Note: the PDK is modified. The flow below ran on IHP SG13G2 with a modified .lib file, in which the cells' delays, pin capacitances and power were randomly rescaled. The results are therefore not those of the original IHP SG13G2. The other PDK files (.lef, .gds, wire RC) are unchanged.

File: config.mk
export PLATFORM = ihp-sg13g2
export DESIGN_NAME = accel_driver
export DESIGN_NICKNAME = d
export VERILOG_FILES = /design/src/rtl/accel_driver_pkg.sv /design/src/rtl/accel_driver.sv
export SDC_FILE = /design/constraint.sdc
export NUM_CORES = 1
export LEC_CHECK = 0
export BUFFER_PORTS_ARGS = -buffer_cell sg13g2_buf_2
export CORE_UTILIZATION = 41
export CTS_CLUSTER_SIZE = 6
export DETAILED_ROUTE_END_ITERATION = 7
export LIB_FILES = /design/modified/sg13g2_stdcell_typ_1p20V_25C.lib
export PLACE_DENSITY = 0.68
export SLEW_MARGIN = 15
export SYNTH_ARGS = -nofsm -noshare
export SYNTH_HDL_FRONTEND = slang
export SYNTH_SLANG_ARGS = --single-unit
File: constraint.sdc
create_clock -name clk -period 2.25 [get_ports clk]
set_input_delay 0.225 -clock clk [delete_from_list [all_inputs] [get_ports clk]]
set_output_delay 0.225 -clock clk [all_outputs]
set_load 0.005 [all_outputs]
File: src/rtl/accel_driver_pkg.sv
// Shared defaults and FSM state encoding for accel_driver.
package accel_driver_pkg;

  localparam int unsigned ACC_N      = 8;
  localparam int unsigned ACC_BITS   = 8;
  localparam logic [9:0]  ACC_A_BASE = 10'd128;
  localparam logic [9:0]  ACC_B_BASE = 10'd192;
  localparam logic [9:0]  ACC_C_BASE = 10'd256;
  localparam int unsigned ACC_SETTLE = 2;

  typedef enum logic [2:0] {
    ST_IDLE   = 3'd0,
    ST_LOAD   = 3'd1,
    ST_SETTLE = 3'd2,
    ST_READ   = 3'd3,
    ST_DONE   = 3'd4
  } state_t;

endpackage

File: src/rtl/accel_driver.sv
// Streams matrices A and B from source memory into the accelerator, waits, then reads C back.
// Build option: ACCEL_DRV_SIGN_EXT_EN selects sign- instead of zero-extension of written elements.
module accel_driver
  import accel_driver_pkg::*;
#(
  parameter int unsigned N      = ACC_N,
  parameter int unsigned BITS   = ACC_BITS,
  parameter logic [9:0]  A_BASE = ACC_A_BASE,
  parameter logic [9:0]  B_BASE = ACC_B_BASE,
  parameter logic [9:0]  C_BASE = ACC_C_BASE,
  parameter int unsigned SETTLE = ACC_SETTLE
) (
  input  logic            clk,
  input  logic            rst,
  input  logic            start,
  input  logic            abort,
  output logic            busy,
  output logic            done,
  output logic [6:0]      src_addr,
  input  logic [BITS-1:0] src_data,
  output logic [9:0]      bus_addr,
  output logic            bus_wr_en,
  output logic            bus_sel,
  output logic [31:0]     bus_wdata,
  input  logic [31:0]     bus_rdata,
  output logic            res_valid,
  output logic [5:0]      res_idx,
  output logic [31:0]     res_data
);

  localparam int unsigned NN = N * N;
  localparam int unsigned CW = $clog2(2 * NN + 1);

  localparam logic [CW-1:0] CNT_ONE     = CW'(1);
  localparam logic [CW-1:0] LOAD_LAST   = CW'(2 * NN);
  localparam logic [CW-1:0] LOAD_HALF   = CW'(NN);
  localparam logic [CW-1:0] SETTLE_LAST = CW'(SETTLE - 1);
  localparam logic [CW-1:0] READ_LAST   = CW'(NN - 1);

  state_t          r_state;
  logic [CW-1:0]   r_cnt;
  logic            r_res_valid;
  logic [5:0]      r_res_idx;
  logic [31:0]     r_res_data;

  logic [CW-1:0]   w_km1;
  logic [31:0]     w_ext;

`ifdef ACCEL_DRV_SIGN_EXT_EN
  assign w_ext = {{(32-BITS){src_data[BITS-1]}}, src_data};
`else
  assign w_ext = {{(32-BITS){1'b0}}, src_data};
`endif

  // src_data lags src_addr by one cycle, so LOAD count k writes element k-1.
  assign w_km1 = r_cnt - CNT_ONE;

  always_comb begin
    bus_sel   = 1'b0;
    bus_wr_en = 1'b0;
    bus_addr  = '0;
    bus_wdata = '0;
    src_addr  = '0;
    unique case (r_state)
      ST_LOAD: begin
        if (r_cnt < LOAD_LAST) src_addr = 7'(r_cnt);
        if (r_cnt != '0) begin
          bus_sel   = 1'b1;
          bus_wr_en = 1'b1;
          bus_wdata = w_ext;
          if (w_km1 < LOAD_HALF) bus_addr = A_BASE + 10'(w_km1);
          else                   bus_addr = B_BASE + 10'(w_km1 - LOAD_HALF);
        end
      end
      ST_READ: begin
        bus_sel  = 1'b1;
        bus_addr = C_BASE + 10'(r_cnt);
      end
      default: ;
    endcase
  end

  always_ff @(posedge clk) begin
    if (rst) begin
      r_state     <= ST_IDLE;
      r_cnt       <= '0;
      r_res_valid <= 1'b0;
      r_res_idx   <= '0;
      r_res_data  <= '0;
    end else begin
      r_res_valid <= 1'b0;
      if (r_state != ST_IDLE && abort) begin
        r_state <= ST_IDLE;
        r_cnt   <= '0;
      end else begin
        unique case (r_state)
          ST_IDLE: begin
            if (start) begin
              r_state <= ST_LOAD;
              r_cnt   <= '0;
            end
          end
          ST_LOAD: begin
            if (r_cnt == LOAD_LAST) begin
              r_state <= ST_SETTLE;
              r_cnt   <= '0;
            end else begin
              r_cnt <= r_cnt + CNT_ONE;
            end
          end
          ST_SETTLE: begin
            if (r_cnt == SETTLE_LAST) begin
              r_state <= ST_READ;
              r_cnt   <= '0;
            end else begin
              r_cnt <= r_cnt + CNT_ONE;
            end
          end
          ST_READ: begin
            r_res_valid <= 1'b1;
            r_res_idx   <= 6'(r_cnt);
            r_res_data  <= bus_rdata;
            if (r_cnt == READ_LAST) begin
              r_state <= ST_DONE;
              r_cnt   <= '0;
            end else begin
              r_cnt <= r_cnt + CNT_ONE;
            end
          end
          ST_DONE: r_state <= ST_IDLE;
          default: r_state <= ST_IDLE;
        endcase
      end
    end
  end

  assign busy      = (r_state != ST_IDLE);
  assign done      = (r_state == ST_DONE);
  assign res_valid = r_res_valid;
  assign res_idx   = r_res_idx;
  assign res_data  = r_res_data;

endmodule

File: ihp-sg13g2_excerpts/config.mk
# From ihp-sg13g2/config.mk (excerpt)
# A value set with ?= is a default, which the design's own settings replace.
export DONT_USE_CELLS += \
sg13g2_lgcp_1 \
sg13g2_sighold \
sg13g2_slgcp_1 \
sg13g2_dfrbp_2
export MIN_ROUTING_LAYER    ?= Metal2
export MAX_ROUTING_LAYER    ?= Metal5
File: ihp-sg13g2_excerpts/tech.lef
# From ihp-sg13g2/lef/sg13g2_tech.lef (excerpt)
LAYER Metal1
  TYPE ROUTING ;
  DIRECTION HORIZONTAL ;
  PITCH 0.42 ;
  WIDTH 0.16 ;
END Metal1
LAYER Metal2
  TYPE ROUTING ;
  DIRECTION VERTICAL ;
  PITCH 0.48 ;
  WIDTH 0.20 ;
END Metal2
LAYER Metal3
  TYPE ROUTING ;
  DIRECTION HORIZONTAL ;
  PITCH 0.42 ;
  WIDTH 0.20 ;
END Metal3
LAYER Metal4
  TYPE ROUTING ;
  DIRECTION VERTICAL ;
  PITCH 0.48 ;
  WIDTH 0.20 ;
END Metal4
LAYER Metal5
  TYPE ROUTING ;
  DIRECTION HORIZONTAL ;
  PITCH 0.42 ;
  WIDTH 0.20 ;
END Metal5
# From ihp-sg13g2/lef/sg13g2_stdcell.lef (excerpt)
SITE CoreSite
  CLASS CORE ;
  SIZE 0.48 BY 3.78 ;
END CoreSite
File: ihp-sg13g2_excerpts/setRC.tcl
# From ihp-sg13g2/setRC.tcl (excerpt)
# kohm/um and pF/um, for estimates until the routed wires are extracted.
set_layer_rc -layer Metal2 -resistance 2.53519E-03 -capacitance 1.69121E-04
set_layer_rc -layer Metal3 -resistance 1.54329E-03 -capacitance 1.82832E-04
set_layer_rc -layer Metal4 -resistance 6.31424E-04 -capacitance 1.66454E-04
set_layer_rc -layer Metal5 -resistance 6.84051E-04 -capacitance 8.57431E-05
set_wire_rc -signal -resistance 2.07259E-03 -capacitance 1.73072E-04
set_wire_rc -clock -resistance 2.48603E-03 -capacitance 1.44812E-04
File: ihp-sg13g2_excerpts/modified/cells.lib
/* Modified .lib (not the original IHP SG13G2 values) */
/* Excerpt of the modified library that the flow read. It holds, for a selection of cell families,
   the type with the most total area after synthesis of the first run. It also covers part of the
   worst setup path after synthesis of the first run. Some of that path's arcs have their delay
   table, with only the index points near the path's slews and loads. The other tables are samples,
   cut to their first index points. Everything else is left out. */
/* /design/modified/sg13g2_stdcell_typ_1p20V_25C.lib (modified) */
library (sg13g2_stdcell_typ_1p20V_25C) {
  delay_model : table_lookup;
  capacitive_load_unit (1,pf);
  leakage_power_unit : "1pW";
  time_unit : "1ns";
  voltage_unit : "1V";
  nom_voltage : 1.2;
  power_lut_template (POWER_7x7ds1) {
    variable_1 : input_transition_time;
    variable_2 : total_output_net_capacitance;
  }
  lu_table_template (TIMING_DELAY_7x7ds1) {
    variable_1 : input_net_transition;
    variable_2 : total_output_net_capacitance;
  }
  power_lut_template (passive_POWER_7x1ds1) {
    variable_1 : input_transition_time;
  }
  cell (sg13g2_a21oi_1) {
    area : 9.072;
    cell_leakage_power : 161.413;
    pin (Y) {
      direction : "output";
      function : "!((A1*A2)+B1)";
      timing () {
        related_pin : "A2";
        timing_sense : negative_unate;
        timing_type : combinational;
        cell_fall (TIMING_DELAY_7x7ds1) {
          index_1 ("0.174, 0.3294");
          index_2 ("0.001, 0.0234, 0.039");
          values ( \
            "0.0923705, 0.210002, 0.277813", \
            "0.118964, 0.26387, 0.339557" \
          );
        }
      }
      internal_power () {
        related_pin : "B1";
        rise_power (POWER_7x7ds1) {
          index_1 ("0.0186, 0.0966");
          index_2 ("0.001, 0.0234, 0.039");
          values ( \
            "0.00308669, 0.00370255, 0.00364574", \
            "0.00300488, 0.00336001, 0.00342612" \
          );
        }
      }
    }
    pin (A1) {
      direction : "input";
      capacitance : 0.00304406;
      rise_capacitance : 0.00301578;
      fall_capacitance : 0.00307234;
    }
    pin (A2) {
      direction : "input";
      capacitance : 0.00307998;
      rise_capacitance : 0.00312678;
      fall_capacitance : 0.00303319;
    }
    pin (B1) {
      direction : "input";
      capacitance : 0.00290707;
      rise_capacitance : 0.00297829;
      fall_capacitance : 0.00283587;
    }
  }
  cell (sg13g2_and2_1) {
    area : 9.072;
    cell_leakage_power : 101.831;
    pin (X) {
      direction : "output";
      function : "(A*B)";
      timing () {
        related_pin : "A";
        timing_sense : positive_unate;
        timing_type : combinational;
        cell_rise (TIMING_DELAY_7x7ds1) {
          index_1 ("0.0186, 0.0966");
          index_2 ("0.001, 0.0234");
          values ( \
            "0.0828719, 0.168853", \
            "0.123109, 0.210306" \
          );
        }
      }
    }
    pin (A) {
      direction : "input";
      capacitance : 0.00193235;
      rise_capacitance : 0.00193372;
      fall_capacitance : 0.00193096;
    }
    pin (B) {
      direction : "input";
      capacitance : 0.00192745;
      rise_capacitance : 0.00196802;
      fall_capacitance : 0.00188688;
    }
  }
  cell (sg13g2_buf_1) {
    area : 7.2576;
    cell_leakage_power : 101.492;
    pin (X) {
      direction : "output";
      function : "A";
    }
    pin (A) {
      direction : "input";
      capacitance : 0.00224076;
      rise_capacitance : 0.0022698;
      fall_capacitance : 0.00221171;
    }
  }
  cell (sg13g2_buf_8) {
    area : 23.5872;
    pin (X) {
      direction : "output";
      function : "A";
      timing () {
        related_pin : "A";
        timing_sense : positive_unate;
        timing_type : combinational;
        cell_rise (TIMING_DELAY_7x7ds1) {
          index_1 ("0.0966, 0.174");
          index_2 ("0.001, 0.1872");
          values ( \
            "0.0974256, 0.174403", \
            "0.123007, 0.202026" \
          );
        }
      }
    }
    pin (A) {
      direction : "input";
      capacitance : 0.00848012;
      rise_capacitance : 0.00862176;
      fall_capacitance : 0.00833849;
    }
  }
  cell (sg13g2_dfrbpq_1) {
    area : 48.9888;
    cell_leakage_power : 444.149;
    pin (Q) {
      direction : "output";
      function : "IQ";
      timing () {
        related_pin : "CLK";
        timing_sense : non_unate;
        timing_type : rising_edge;
        cell_rise (TIMING_DELAY_7x7ds1) {
          index_1 ("0.0186, 0.0966");
          index_2 ("0.001, 0.0234, 0.039");
          values ( \
            "0.262604, 0.372214, 0.444985", \
            "0.325723, 0.436299, 0.509265" \
          );
        }
      }
    }
    pin (CLK) {
      direction : "input";
      capacitance : 0.00182799;
      rise_capacitance : 0.00195977;
      fall_capacitance : 0.00167424;
      internal_power () {
        rise_power (passive_POWER_7x1ds1) {
          index_1 ("0.0186, 0.0966");
          values ( \
            "0.0153551, 0.0148181" \
          );
        }
      }
    }
    pin (D) {
      direction : "input";
      capacitance : 0.000936949;
      rise_capacitance : 0.00093029;
      fall_capacitance : 0.000943615;
    }
    pin (RESET_B) {
      direction : "input";
      capacitance : 0.0033572;
      rise_capacitance : 0.00336375;
      fall_capacitance : 0.00335173;
    }
    ff (IQ,IQN) {
      clear : "RESET_B'";
      clocked_on : "CLK";
      next_state : "D";
    }
  }
  cell (sg13g2_inv_1) {
    area : 5.4432;
    cell_leakage_power : 69.3035;
    pin (Y) {
      direction : "output";
      function : "!(A)";
      timing () {
        related_pin : "A";
        timing_sense : negative_unate;
        timing_type : combinational;
        cell_rise (TIMING_DELAY_7x7ds1) {
          index_1 ("0.0186, 0.0966");
          index_2 ("0.001, 0.0234");
          values ( \
            "0.0322866, 0.133288", \
            "0.0625384, 0.199985" \
          );
        }
      }
    }
    pin (A) {
      direction : "input";
      capacitance : 0.00283878;
      rise_capacitance : 0.00289001;
      fall_capacitance : 0.00278755;
    }
  }
  cell (sg13g2_mux2_1) {
    area : 18.144;
    cell_leakage_power : 273.436;
    pin (X) {
      direction : "output";
      function : "(!S*A0)+(S*A1)";
      timing () {
        related_pin : "A0";
        timing_sense : positive_unate;
        timing_type : combinational;
        cell_rise (TIMING_DELAY_7x7ds1) {
          index_1 ("0.0186, 0.0966, 0.174");
          index_2 ("0.001, 0.0234");
          values ( \
            "0.0855388, 0.162", \
            "0.12399, 0.200812", \
            "0.150155, 0.227944" \
          );
        }
      }
    }
    pin (A0) {
      direction : "input";
      capacitance : 0.00280836;
      rise_capacitance : 0.00285124;
      fall_capacitance : 0.00276546;
    }
    pin (A1) {
      direction : "input";
      capacitance : 0.00291346;
      rise_capacitance : 0.00295617;
      fall_capacitance : 0.00287074;
    }
    pin (S) {
      direction : "input";
      capacitance : 0.00510081;
      rise_capacitance : 0.00514756;
      fall_capacitance : 0.00505407;
    }
  }
  cell (sg13g2_nand2_1) {
    area : 7.2576;
    cell_leakage_power : 85.3079;
    pin (Y) {
      direction : "output";
      function : "!(A*B)";
      internal_power () {
        related_pin : "B";
        rise_power (POWER_7x7ds1) {
          index_1 ("0.0186, 0.0966, 0.174");
          index_2 ("0.001, 0.0234");
          values ( \
            "0.00297313, 0.00319801", \
            "0.00274062, 0.00299052", \
            "0.00291794, 0.00289653" \
          );
        }
      }
    }
    pin (A) {
      direction : "input";
      capacitance : 0.00227988;
      rise_capacitance : 0.00231284;
      fall_capacitance : 0.00224693;
    }
    pin (B) {
      direction : "input";
      capacitance : 0.00235271;
      rise_capacitance : 0.00244586;
      fall_capacitance : 0.00225956;
    }
  }
  cell (sg13g2_nand4_1) {
    area : 10.8864;
    pin (Y) {
      direction : "output";
      function : "!(A*B*C*D)";
      timing () {
        related_pin : "B";
        timing_sense : negative_unate;
        timing_type : combinational;
        cell_fall (TIMING_DELAY_7x7ds1) {
          index_1 ("0.0186, 0.0966");
          index_2 ("0.001, 0.0234, 0.039");
          values ( \
            "0.0876045, 0.306514, 0.456984", \
            "0.119439, 0.345907, 0.497116" \
          );
        }
      }
    }
    pin (A) {
      direction : "input";
      capacitance : 0.00226811;
      rise_capacitance : 0.00229295;
      fall_capacitance : 0.00224327;
    }
    pin (B) {
      direction : "input";
      capacitance : 0.00237817;
      rise_capacitance : 0.00245451;
      fall_capacitance : 0.00230182;
    }
    pin (C) {
      direction : "input";
      capacitance : 0.00239297;
      rise_capacitance : 0.00247935;
      fall_capacitance : 0.00230658;
    }
    pin (D) {
      direction : "input";
      capacitance : 0.00236948;
      rise_capacitance : 0.0024658;
      fall_capacitance : 0.00227316;
    }
  }
  cell (sg13g2_nor3_1) {
    area : 9.072;
    cell_leakage_power : 79.8706;
    pin (Y) {
      direction : "output";
      function : "!(A+B+C)";
    }
    pin (A) {
      direction : "input";
      capacitance : 0.00252922;
      rise_capacitance : 0.00249491;
      fall_capacitance : 0.00256353;
    }
    pin (B) {
      direction : "input";
      capacitance : 0.0025387;
      rise_capacitance : 0.00253063;
      fall_capacitance : 0.00254678;
    }
    pin (C) {
      direction : "input";
      capacitance : 0.00243496;
      rise_capacitance : 0.00249999;
      fall_capacitance : 0.00236993;
    }
  }
  cell (sg13g2_nor4_2) {
    area : 21.7728;
    pin (Y) {
      direction : "output";
      function : "!(A+B+C+D)";
      timing () {
        related_pin : "B";
        timing_sense : negative_unate;
        timing_type : combinational;
        cell_rise (TIMING_DELAY_7x7ds1) {
          index_1 ("0.0186, 0.0966, 0.174");
          index_2 ("0.001, 0.0468");
          values ( \
            "0.12981, 0.465075", \
            "0.160762, 0.497648", \
            "0.180906, 0.523553" \
          );
        }
      }
    }
    pin (A) {
      direction : "input";
      capacitance : 0.00483746;
      rise_capacitance : 0.00478157;
      fall_capacitance : 0.00489334;
    }
    pin (B) {
      direction : "input";
      capacitance : 0.00480241;
      rise_capacitance : 0.00478784;
      fall_capacitance : 0.00481698;
    }
    pin (C) {
      direction : "input";
      capacitance : 0.00476453;
      rise_capacitance : 0.00478813;
      fall_capacitance : 0.00474093;
    }
    pin (D) {
      direction : "input";
      capacitance : 0.00464853;
      rise_capacitance : 0.00480369;
      fall_capacitance : 0.00449338;
    }
  }
  cell (sg13g2_o21ai_1) {
    area : 9.072;
    cell_leakage_power : 177.296;
    pin (Y) {
      direction : "output";
      function : "!((A1+A2)*B1)";
      timing () {
        related_pin : "A1";
        timing_sense : negative_unate;
        timing_type : combinational;
        cell_rise (TIMING_DELAY_7x7ds1) {
          index_1 ("0.0186, 0.0966");
          index_2 ("0.001, 0.0234, 0.039");
          values ( \
            "0.0675099, 0.225863, 0.334294", \
            "0.0963018, 0.258592, 0.367309" \
          );
        }
      }
    }
    pin (A1) {
      direction : "input";
      capacitance : 0.00333783;
      rise_capacitance : 0.00342954;
      fall_capacitance : 0.00324613;
    }
    pin (A2) {
      direction : "input";
      capacitance : 0.00330719;
      rise_capacitance : 0.00349226;
      fall_capacitance : 0.00312212;
    }
    pin (B1) {
      direction : "input";
      capacitance : 0.00317753;
      rise_capacitance : 0.00326662;
      fall_capacitance : 0.00308844;
    }
  }
  cell (sg13g2_or3_1) {
    area : 12.7008;
    cell_leakage_power : 126.8;
    pin (X) {
      direction : "output";
      function : "(A+B+C)";
      timing () {
        related_pin : "A";
        timing_sense : positive_unate;
        timing_type : combinational;
        cell_rise (TIMING_DELAY_7x7ds1) {
          index_1 ("0.0186, 0.0966, 0.174");
          index_2 ("0.001, 0.0234, 0.039");
          values ( \
            "0.0787588, 0.16128, 0.214607", \
            "0.128639, 0.211642, 0.264919", \
            "0.162552, 0.246887, 0.300118" \
          );
        }
      }
    }
    pin (A) {
      direction : "input";
      capacitance : 0.00194567;
      rise_capacitance : 0.00195361;
      fall_capacitance : 0.00193775;
    }
    pin (B) {
      direction : "input";
      capacitance : 0.00189572;
      rise_capacitance : 0.00192328;
      fall_capacitance : 0.00186816;
    }
    pin (C) {
      direction : "input";
      capacitance : 0.00180231;
      rise_capacitance : 0.00187454;
      fall_capacitance : 0.00173009;
    }
  }
  cell (sg13g2_tiehi) {
    area : 7.2576;
    cell_leakage_power : 73.1633;
    pin (L_HI) {
      direction : "output";
      function : "1";
    }
  }
}
The following results are with the modified .lib, not the original.
# After elaboration in Yosys (flattened, before gate mapping)
# Cells that the tools add are included.
[classes]
add_sub_neg = 6
n_lt_le_gt_ge = 2
n_eq_ne = 11
mux = 21
n_bitwise = 1
reduce_logical = 9
[op_table]
columns = ["operator", "n"]
rows = [
  ["$mux W8", 6],
  ["$pmux W8 S4", 1],
  ["$mux W10", 2],
  ["$pmux W10 S2", 1],
  ["$mux W7", 2],
  ["$mux W3", 4],
  ["$pmux W3 S4", 1],
  ["$add A9 B8 Y10 const A", 1],
  ["$add A9 B9 Y10 const A", 1],
  ["$add A8 B8 Y9 const A", 1],
  ["$sub A8 B7 Y9 const B", 1],
  ["$add A8 B1 Y8 const B", 1],
  ["$eq A8 B1 Y1 const B", 1],
  ["$eq A8 B6 Y1 const B", 1],
  ["$eq A8 B8 Y1 const B", 1],
  ["$lt A8 B7 Y1 const B", 1],
  ["$lt A8 B8 Y1 const B", 1],
  ["$ne A2 B2 Y1 const B", 4],
  ["$reduce_bool A8 Y1", 1],
  ["$sub A8 B1 Y8 const B", 1],
  ["$eq A3 B2 Y1 const B", 2],
  ["$reduce_and A2 Y1", 2],
  ["$reduce_and A4 Y1", 1],
  ["$reduce_bool A4 Y1", 1],
  ["9 further kinds", 11],
]
[totals]
ff_bits = 50
in_bits = 44
wordCells = 55

# Logic depth before layout (Yosys ltp)
# Gate-level depths: netlist of the first run.
[depth]
word_depth = 6
depth_mapped = 8
ltp_nobuf = 5

# Worst setup path after synthesis of the first run
# No wires, ideal clock.
[synth_path]
kind = "register to register"
from = "reg r_cnt[2]"
to = "reg r_cnt[7]"
t_arrival_ps = 1058
required_ps = 2016
path_slack_ps = 958
stages_incl_launch_ff = 6
path_cell_list = "dfrbpq_1 > buf_8 > nand4_1 > nor4_2 > a21oi_1 > nor4_2"
[synth_between]
elab_chain_len = 3
elab_cells_between_ends = 8
[synth_rtl]
columns = ["item", "line_no", "text"]
rows = [
  ["from (decl)", "accel_driver.sv:41", "logic [CW-1:0] r_cnt;"],
  ["from (signal assigned)", "accel_driver.sv:108", "r_cnt <= r_cnt + CNT_ONE;"],
  ["from (signal assigned)", "accel_driver.sv:116", "r_cnt <= r_cnt + CNT_ONE;"],
  ["from (signal assigned)", "accel_driver.sv:127", "r_cnt <= r_cnt + CNT_ONE;"],
  ["$add A8 B1 Y8 (tied with other cells)", "accel_driver.sv:108, accel_driver.sv:116, accel_driver.sv:127", ""],
  ["$mux W8 (on tied branches)", "accel_driver.sv:123, accel_driver.sv:104, accel_driver.sv:112", ""],
  ["$pmux W8 S4 (*)", "accel_driver.sv:96", "unique case (r_state)"],
]
# Mark *: on every way between the ends. The rest lies on a longest branch, timed or not.
# A chain may end at the register's enable or synchronous reset.

# Worst setup path after layout of the first run
[layout_path]
from = "reg r_cnt[1]"
to = "out bus_wdata[5]"
[layout_between]
elab_chain_len = 3
[layout_rtl]
columns = ["item", "line_no", "text"]
rows = [
  ["$reduce_bool A8 Y1", "accel_driver.sv:67", "if (r_cnt != '0) begin"],
  ["$mux W8", "accel_driver.sv:67", ""],
  ["$mux W8", "accel_driver.sv:64", "unique case (r_state)"],
  ["to (decl)", "accel_driver.sv:24", "output logic [31:0] bus_wdata,"],
]
# No other way between the ends.

# Cells and area after synthesis of the first run, for the excerpt's cell types
[synth_cell_usage]
columns = ["cell_type", "n", "total_area_um2"]
rows = [
  ["dfrbpq_1", 50, 2449.4],
  ["nand2_1", 88, 638.7],
  ["a21oi_1", 55, 499.0],
  ["buf_1", 39, 283.0],
  ["and2_1", 18, 163.3],
  ["o21ai_1", 16, 145.2],
  ["buf_8", 5, 117.9],
  ["nor3_1", 12, 108.9],
  ["nand4_1", 6, 65.3],
  ["mux2_1", 3, 54.4],
  ["inv_1", 8, 43.5],
  ["nor4_2", 2, 43.5],
  ["or3_1", 3, 38.1],
  ["tiehi", 1, 7.3],
  ["types not in the excerpt (20)", 60, 636.8],
  ["all cells", 366, 5294.4],
]

# Worst setup path after synthesis of the first run, arc by arc
# No wires, ideal clock.
[synth_path_start]
kind = "register to register"
launch_clock_arrival_ns = 0.0000
[synth_path_arcs]
columns = ["cell_type", "pins", "edge_in_out", "input_slew_ns", "fanout", "load_cap_pF", "cell_delay_ns", "out_arrival_ns"]
rows = [
  ["dfrbpq_1", "CLK to Q", "rise to rise", 0.0000, 4, 0.0173, 0.3271, 0.3271],
  ["buf_8", "A to X", "rise to rise", 0.1339, 10, 0.0263, 0.1204, 0.4475],
  ["nand4_1", "B to Y", "rise to fall", 0.0331, 3, 0.0087, 0.1690, 0.6165],
  ["nor4_2", "D to Y", "fall to rise", 0.1656, 3, 0.0081, 0.1794, 0.7959],
  ["a21oi_1", "A2 to Y", "rise to fall", 0.1778, 1, 0.0048, 0.1132, 0.9091],
  ["nor4_2", "B to Y", "fall to rise", 0.0672, 1, 0.0009, 0.1486, 1.0577],
]
[synth_path_end]
t_arrival_ns = 1.0577
required_ns = 2.0156
path_slack_ns = 0.9579

The following results are with the modified .lib, not the original.
==> impl_summary.log, run 1 <==
INFO  metric setup.worst_path.class = reg2out
INFO  metric power.density_cell_area = 343.5 nW/µm²
INFO  metric mapped_cell_area = 5294 µm²
INFO  metric num-nets-final = 584
INFO  metric post_route_cells_drive_above_1_share = 0.2335
INFO  metric coreArea = 12,420 µm²
INFO  metric grt_first_pass_wirelength = 18.81 mm
INFO  metric drv_fanout = 0
INFO  metric cts_root_buf = sg13g2_buf_4
INFO  metric cts.path.max_buffers = 2
INFO  metric synthesis.area_per_instance = 14.47 µm²
INFO  metric clkLatencyLatePin = 0.25 ns
INFO  metric cts_htree_levels = 3
INFO  metric synth_warnings = 1
INFO  metric detailed_route_vias_per_instance = 5.108
INFO  metric setup_viol_count_final = 0
INFO  metric tritoncts = done
INFO  metric fin_worst_skew = 0.01172 ns
INFO  metric run_status = completed
INFO  metric globalRouteTotalUtil = 0.07472
INFO  metric finish.utilization = 0.5411
INFO  metric cts_setup_buffers = 0
INFO  metric fin_crit = 1.996 ns
INFO  metric port_buffers = 110
INFO  metric regArea = 2449 µm²
INFO  metric clkSlewWorstSetupHoldPaths = 0.05 ns
INFO  metric timing.critical_path.required = 2.03 ns
INFO  metric timing.critical_path.slowest_stage_cell = sg13g2_dfrbpq_1
INFO  metric initial_antenna_violation_count = 0
INFO  metric vias = 2,779
INFO  metric nFillCells = 753
INFO  metric yosysUniqueCellTypes = 34
INFO  metric min_period_over_period = 0.8870
INFO  metric well_tap_cells = 0
INFO  metric p_total = 0.002308 W
INFO  metric placementRows = 29
INFO  metric cts_sinks = 50
INFO  metric area_delta_synth_final = 26.90%
INFO  metric cts-resized-gates = 0
INFO  metric seq_area_frac_synth = 0.4626
INFO  metric hold_wc_path_type = in2reg
INFO  metric number_of_drc_markers_in_iteration_0 = 219
INFO  metric synth.ff_latch_count = 50
INFO  metric crit_path_max_fanout = 8
INFO  metric post_drt_wl_per_cell = 22.47 µm
INFO  metric crit_path_arrival_time = 1.77 ns
INFO  metric grt_max_degree = 9
INFO  metric die-height = 148.6 µm
INFO  metric num_antenna_cells = 0
INFO  metric cts_inserted_buffers = 9
INFO  metric setup_crit_end_kind = primary output
INFO  metric power.leakage = 449.6 nW
INFO  metric worst_setup_start_kind = register
INFO  metric worst_slew_margin_rel = 0.8276
INFO  metric hold_buf_cts = 0
INFO  metric post_synthesis_instance_total = 366
INFO  metric final.setup.tns = 0 ns
INFO  metric timing.final.hold_violations = 0
INFO  metric multiInputGateArea = 2252 µm²
INFO  metric place_congestion = 0.5390
INFO  metric worst_ir_drop_vdd = 4260 µV
INFO  metric final-max-slew-violation-count = 0
INFO  metric overflow_left_after_global_routing = 0
INFO  metric cpPeakStageDelay = 0.41 ns
INFO  metric totalWireLength = 12.22 mm
INFO  metric floorplan_die_area = 22,090 µm²
INFO  metric hold-worst-slack = 0.1781 ns
INFO  metric die-width = 148.6 µm
INFO  metric worst_pin_slew = 0.4323 ns
INFO  metric first_global_vias = 2,948
INFO  metric start_util = 0.4264
INFO  metric fmaxAchievable = 0.5011 GHz
INFO  metric detail-route-antenna-nets = 0
INFO  metric rsz0062_at_grt = no
INFO  metric worstPathCellList = nor3_2 > nand3_1 > nand2_2 > inv_4 > buf_1 > and2_1 > buf_2
INFO  metric hpwl = 10.03 mm
INFO  metric drv.max_cap_violation_count = 0
INFO  metric postSynth.topFlopCell = sg13g2_dfrbpq_1
INFO  metric first_pass_iters = 4
INFO  metric floorplan.io_pins = 136
INFO  metric drc = 0
[registers in the layout, indices dropped and copies added (netlist names)]
register	count
r_cnt	8
r_state	3
res_data	32
res_idx	6
res_valid	1
[power breakdown]
group / internal [W] / switching [W] / total (W)
logic: 0.000111 / 0.000138 / 0.000249
registers: 0.00170 / 0.00000954 / 0.00171
clock network: 0.000180 / 0.000166 / 0.000346
[per-layer routing]
metal	vias to the layer above	wire [µm]	global-route usage
Metal1	1511	-	-
Metal2	1228	6389	0.1766
Metal3	38	5685	0.1267
Metal4	2	143	0.0008339
Metal5	-	3	0
[final timing paths]
path	start	endpoint	slack [ns]	cells past startpoint
setup / recovery	r_cnt[1]	bus_wdata[5]	0.25	7
hold / removal	bus_rdata[1]	res_data[1]	0.18	3
setup reg to reg	r_state[0]	res_data[29]	0.35	7
hold reg to reg	res_data[13]	res_data[13]	0.46	2
[area by class of cell]
| cell class | count | area share |
|---|---|---|
| inverters | 9 | 0.008102 |
| tie cells | 75 | 0.08102 |
| clock buffers | 15 | 0.02592 |
| repair buffers | 144 | 0.1853 |
| multi-input cells | 251 | 0.3351 |
| flip-flops and latches | 50 | 0.3646 |
[logic make-up (layout without fill, tap and decap cells)]
logic type,Yosys count,in the layout,share of synthesized area
compound gates,76,76,0.1343
buf+inv,63,168,0.1093
flops,50,50,0.4626
mux,3,3,0.01028
other cells,2,75,0.002742
simple gates,172,172,0.2807
[synth_stat cells (2+ instances only)]
cell type        number  area [µm²]
sg13g2_nor3_2         3       48.99
sg13g2_nor2b_1        2       18.14
sg13g2_nor4_2         2       43.55
sg13g2_or2_1          2       18.14
sg13g2_buf_8          5       117.9
sg13g2_inv_1          8       43.55
sg13g2_buf_4          6       87.09
sg13g2_nor2_1        14       101.6
sg13g2_o21ai_1       16       145.2
sg13g2_or4_1          2       29.03
sg13g2_nand2_1       88       638.7
sg13g2_mux2_1         3       54.43
sg13g2_nor3_1        12       108.9
sg13g2_nand3_1        2       18.14
sg13g2_or3_1          3       38.10
sg13g2_nand2b_1       6       54.43
sg13g2_buf_2          4       36.29
sg13g2_nand3b_1       2       25.40
sg13g2_nand4_1        6       65.32
sg13g2_nor4_1         6       65.32
sg13g2_dfrbpq_1      50        2449
sg13g2_and2_1        18       163.3
sg13g2_a221oi_1       3       43.55
sg13g2_buf_1         39       283.0
sg13g2_a21oi_1       55       499.0
[cell usage in the layout (no fill, tap or decap), drive strengths merged]
cell    synthesis  final
inv             9      9
nand2b          6      6
a22oi           1      1
nor2           15     15
a21o            1      1
nand3b          2      2
nand4           6      6
or3             3      3
mux2            3      3
buf            54    159
tiehi           1     50
tielo           1     25
nor2b           2      2
nand3           2      2
nand2          89     89
dfrbpq         50     50
nor3           15     15
and4            1      1
o21ai          16     16
and3            1      1
or4             2      2
and2           18     18
or2             2      2
nor4            8      8
a221oi          3      3
a21oi          55     55
[critical path, delay by kind of cell (launching register included)]
| family | cells | cell delay [ns] |
|---|---|---|
| buf+inv | 3 | 0.28 |
| simple gates | 4 | 0.85 |
| flops | 1 | 0.41 |
[through the flow]
step	instances	instance area (µm²)	setup WS, ns
finish	544	6719	0.2543
global placement	529	6545	0.5365
CTS	544	6719	0.2794
detailed placement	529	6545	0.3856
floorplan	439	5824	0.9579
global route	544	6719	0.1247
Power figures use the tool's default switching activity.
==> run 2, diff against run 1 <==
- BUFFER_PORTS_ARGS: -buffer_cell sg13g2_buf_2 -> -buffer_cell sg13g2_buf_4
The following results are with the modified .lib, not the original.
==> run 2 against run 1 <==
- routed wire length rose by 4.6%
- design area rose by 9.0%
- combinational power rose by 11%
- critical path type unchanged
- largest cell class unchanged
==> impl_summary.log, run 2 (synthesis gave the netlist of run 1 again) <==
INFO  metric hold_buf_cts = 0
INFO  metric grt_max_degree = 9
INFO  metric setup_viol_count_final = 0
INFO  metric critPathBufInv = 4
INFO  metric crit_path_arrival_time = 1.73 ns
INFO  metric clock_power_share = 0.149
INFO  metric initial_antenna_violation_count = 0
INFO  metric worst_setup_start_kind = register
INFO  metric setup_crit_end_kind = primary output
INFO  metric fmaxAchievable = 0.5113 GHz
INFO  metric detail-route-antenna-nets = 0
INFO  metric cts.path.max_buffers = 2
INFO  metric critical_hold_path_startpoint = bus_rdata[3]
INFO  metric p_int = 0.002024 W
INFO  metric largest_reg_flops = 32
INFO  metric hpwl = 10.62 mm
INFO  metric rsz0062_at_grt = no
INFO  metric timing.critical_path.required = 2.03 ns
INFO  metric coreArea = 12,420 µm²
INFO  metric cts_inserted_buffers = 9
INFO  metric cts_setup_buffers = 0
INFO  metric cpPeakStageDelay = 0.39 ns
INFO  metric clkSlewWorstSetupHoldPaths = 0.05 ns
INFO  metric place_congestion = 0.5365
INFO  metric cts_root_buf = sg13g2_buf_4
INFO  metric min_to = res_data[3]
INFO  metric num_antenna_cells = 0
INFO  metric power.density_cell_area = 319.5 nW/µm²
INFO  metric die-width = 148.6 µm
INFO  metric totalWireLength = 12.79 mm
INFO  metric clkLatencyLatePin = 0.24 ns
INFO  metric worst_slew_margin_rel = 0.8355
INFO  metric wl_metal4 = 261 µm
INFO  metric num-nets-final = 584
INFO  metric switchingPower = 0.0003165 W
INFO  metric worst_ir_drop_vdd = 4753 µV
INFO  metric detailed_route_vias_per_instance = 5.171
INFO  metric tritoncts = done
INFO  metric post_route_cells_drive_above_1_share = 0.2408
INFO  metric vias = 2,813
INFO  metric hold-worst-slack = 0.1815 ns
INFO  metric cts-resized-gates = 0
INFO  metric worst_pin_slew = 0.4124 ns
INFO  metric power.leakage = 420.7 nW
INFO  metric crit_path_max_fanout = 8
INFO  metric floorplan_die_area = 22,090 µm²
INFO  metric die-height = 148.6 µm
INFO  metric placementRows = 29
INFO  metric port_buffers = 110
INFO  metric setup.worst_path.class = reg2out
INFO  metric worstPathCellList = buf_2 > nor3_2 > nand3_1 > nand2_2 > inv_4 > buf_1 > and2_1 > buf_4
INFO  metric timing.critical_path.slowest_stage_cell = sg13g2_dfrbpq_1
INFO  metric first_pass_iters = 4
INFO  metric cell_class_contributing_the_biggest_share_of_worst_path_delay = simple AND/OR/NAND/NOR gates
INFO  metric well_tap_cells = 0
INFO  metric layout.cells.most_common = sg13g2_buf_4
INFO  metric hold_wc_path_type = in2reg
INFO  metric ff2ff_setup_slack = 0.54 ns
INFO  metric number_of_drc_markers_in_iteration_0 = 188
INFO  metric rr_endpoint = r_cnt[7]
INFO  metric top_layer = Metal4
INFO  metric drt-metal2-wl = 6.715 mm
INFO  metric wl_metal3 = 5.814 mm
INFO  metric worstReg2RegStart = r_cnt[3]
INFO  metric cts_sinks = 50
INFO  metric cts_htree_levels = 3
INFO  metric fin_worst_skew = 0.007072 ns
INFO  metric start_util = 0.4264
INFO  metric overflow_left_after_global_routing = 0
INFO  metric drv_fanout = 0
INFO  metric first_global_vias = 2,993
INFO  metric globalRouteTotalUtil = 0.07960
INFO  metric min_period_over_period = 0.8692
INFO  metric ff2ff_path_depth = 5
INFO  metric grt_first_pass_wirelength = 19.92 mm
INFO  metric final-max-slew-violation-count = 0
INFO  metric post_drt_wl_per_cell = 23.51 µm
INFO  metric p_sw_frac = 0.1352
INFO  metric sequentialPowerShare = 0.733
INFO  metric floorplan.io_pins = 136
INFO  metric combPwrFrac = 0.118
INFO  metric nFillCells = 723
INFO  metric drc = 0
INFO  metric drv.max_cap_violation_count = 0
INFO  metric run_status = completed
INFO  metric area_delta_synth_final = 38.35%
INFO  metric most-common-layout-cells = sg13g2_buf_4, sg13g2_nand2_1, sg13g2_a21oi_1
INFO  metric number_of_stages_on_the_worst_hold_path = 3
INFO  metric timing.final.hold_violations = 0
INFO  metric fin_crit = 1.956 ns
INFO  metric final.setup.tns = 0 ns
==> run 2: changes by cell type in the layout (fill, tap and decap cells not counted) <==
cell | previous run | this run
sg13g2_buf_4 | 9 | 119
sg13g2_buf_2 | 110 | 4
sg13g2_buf_1 | 40 | 36
==> run 2: how the worst max path moves through the flow <==
stage | cells after the start | slack, ns | end | start
floorplan | 5 | 0.96 | r_cnt[7] | r_cnt[2]
finish | 8 | 0.29 | bus_wdata[5] | r_cnt[0]
detailed placement | 5 | 0.59 | r_cnt[7] | r_cnt[3]
CTS | 8 | 0.29 | bus_wdata[5] | r_cnt[0]
global placement | 5 | 0.58 | r_cnt[7] | r_cnt[2]
global route | 8 | 0.11 | bus_wdata[5] | r_cnt[0]
==> run 2: stage by stage <==
step           power (W)  std cells  cell area [µm²]  utilization  setup slack, ns
2_1_floorplan   0.001910        439             5824            -           0.9579
3_3_place_gp    0.002006        529             7151       0.5758           0.5762
3_5_place_dp    0.002010        529             7151       0.5758           0.5860
4_1_cts         0.002350        544             7325       0.5899           0.2873
5_1_grt         0.002416        544             7325       0.5899           0.1079
6_report        0.002341        544             7325       0.5899           0.2943
==> run 2: area by class of cell <==
cell class                 instances  area, µm²  area share
sequential                        50       2449      0.3344
inverter                           9      54.43    0.007431
multi-input combinational        251       2252      0.3074
clock buffer                      15      174.2     0.02378
tie                               75      544.3     0.07431
timing repair buffer             144       1851      0.2527
==> run 2: metal layers <==
metal   track usage  vias to the layer above
Metal2       0.1995                     1256
Metal5            0                        -
Metal4            0                        0
Metal1            -                     1516
Metal3       0.1269                       41
==> run 2: power groups by stage <==
stage / clock network (W) / logic (W) / registers [W]
after global routing: 0.000396 / 0.000307 / 0.00171
after floorplan: 0 / 0.000177 / 0.00173
final: 0.000349 / 0.000277 / 0.00171
after CTS: 0.000362 / 0.000274 / 0.00171
after global placement: 0 / 0.000269 / 0.00174
after detailed placement: 0 / 0.000273 / 0.00174
==> run 2: tightest hold or removal path: cells and delay by family <==
family | cells | cell delay, ns
buffers and inverters | 1 | 0.06
AO/OA/AOI/OAI | 1 | 0.05
AND/OR/NAND/NOR | 1 | 0.04
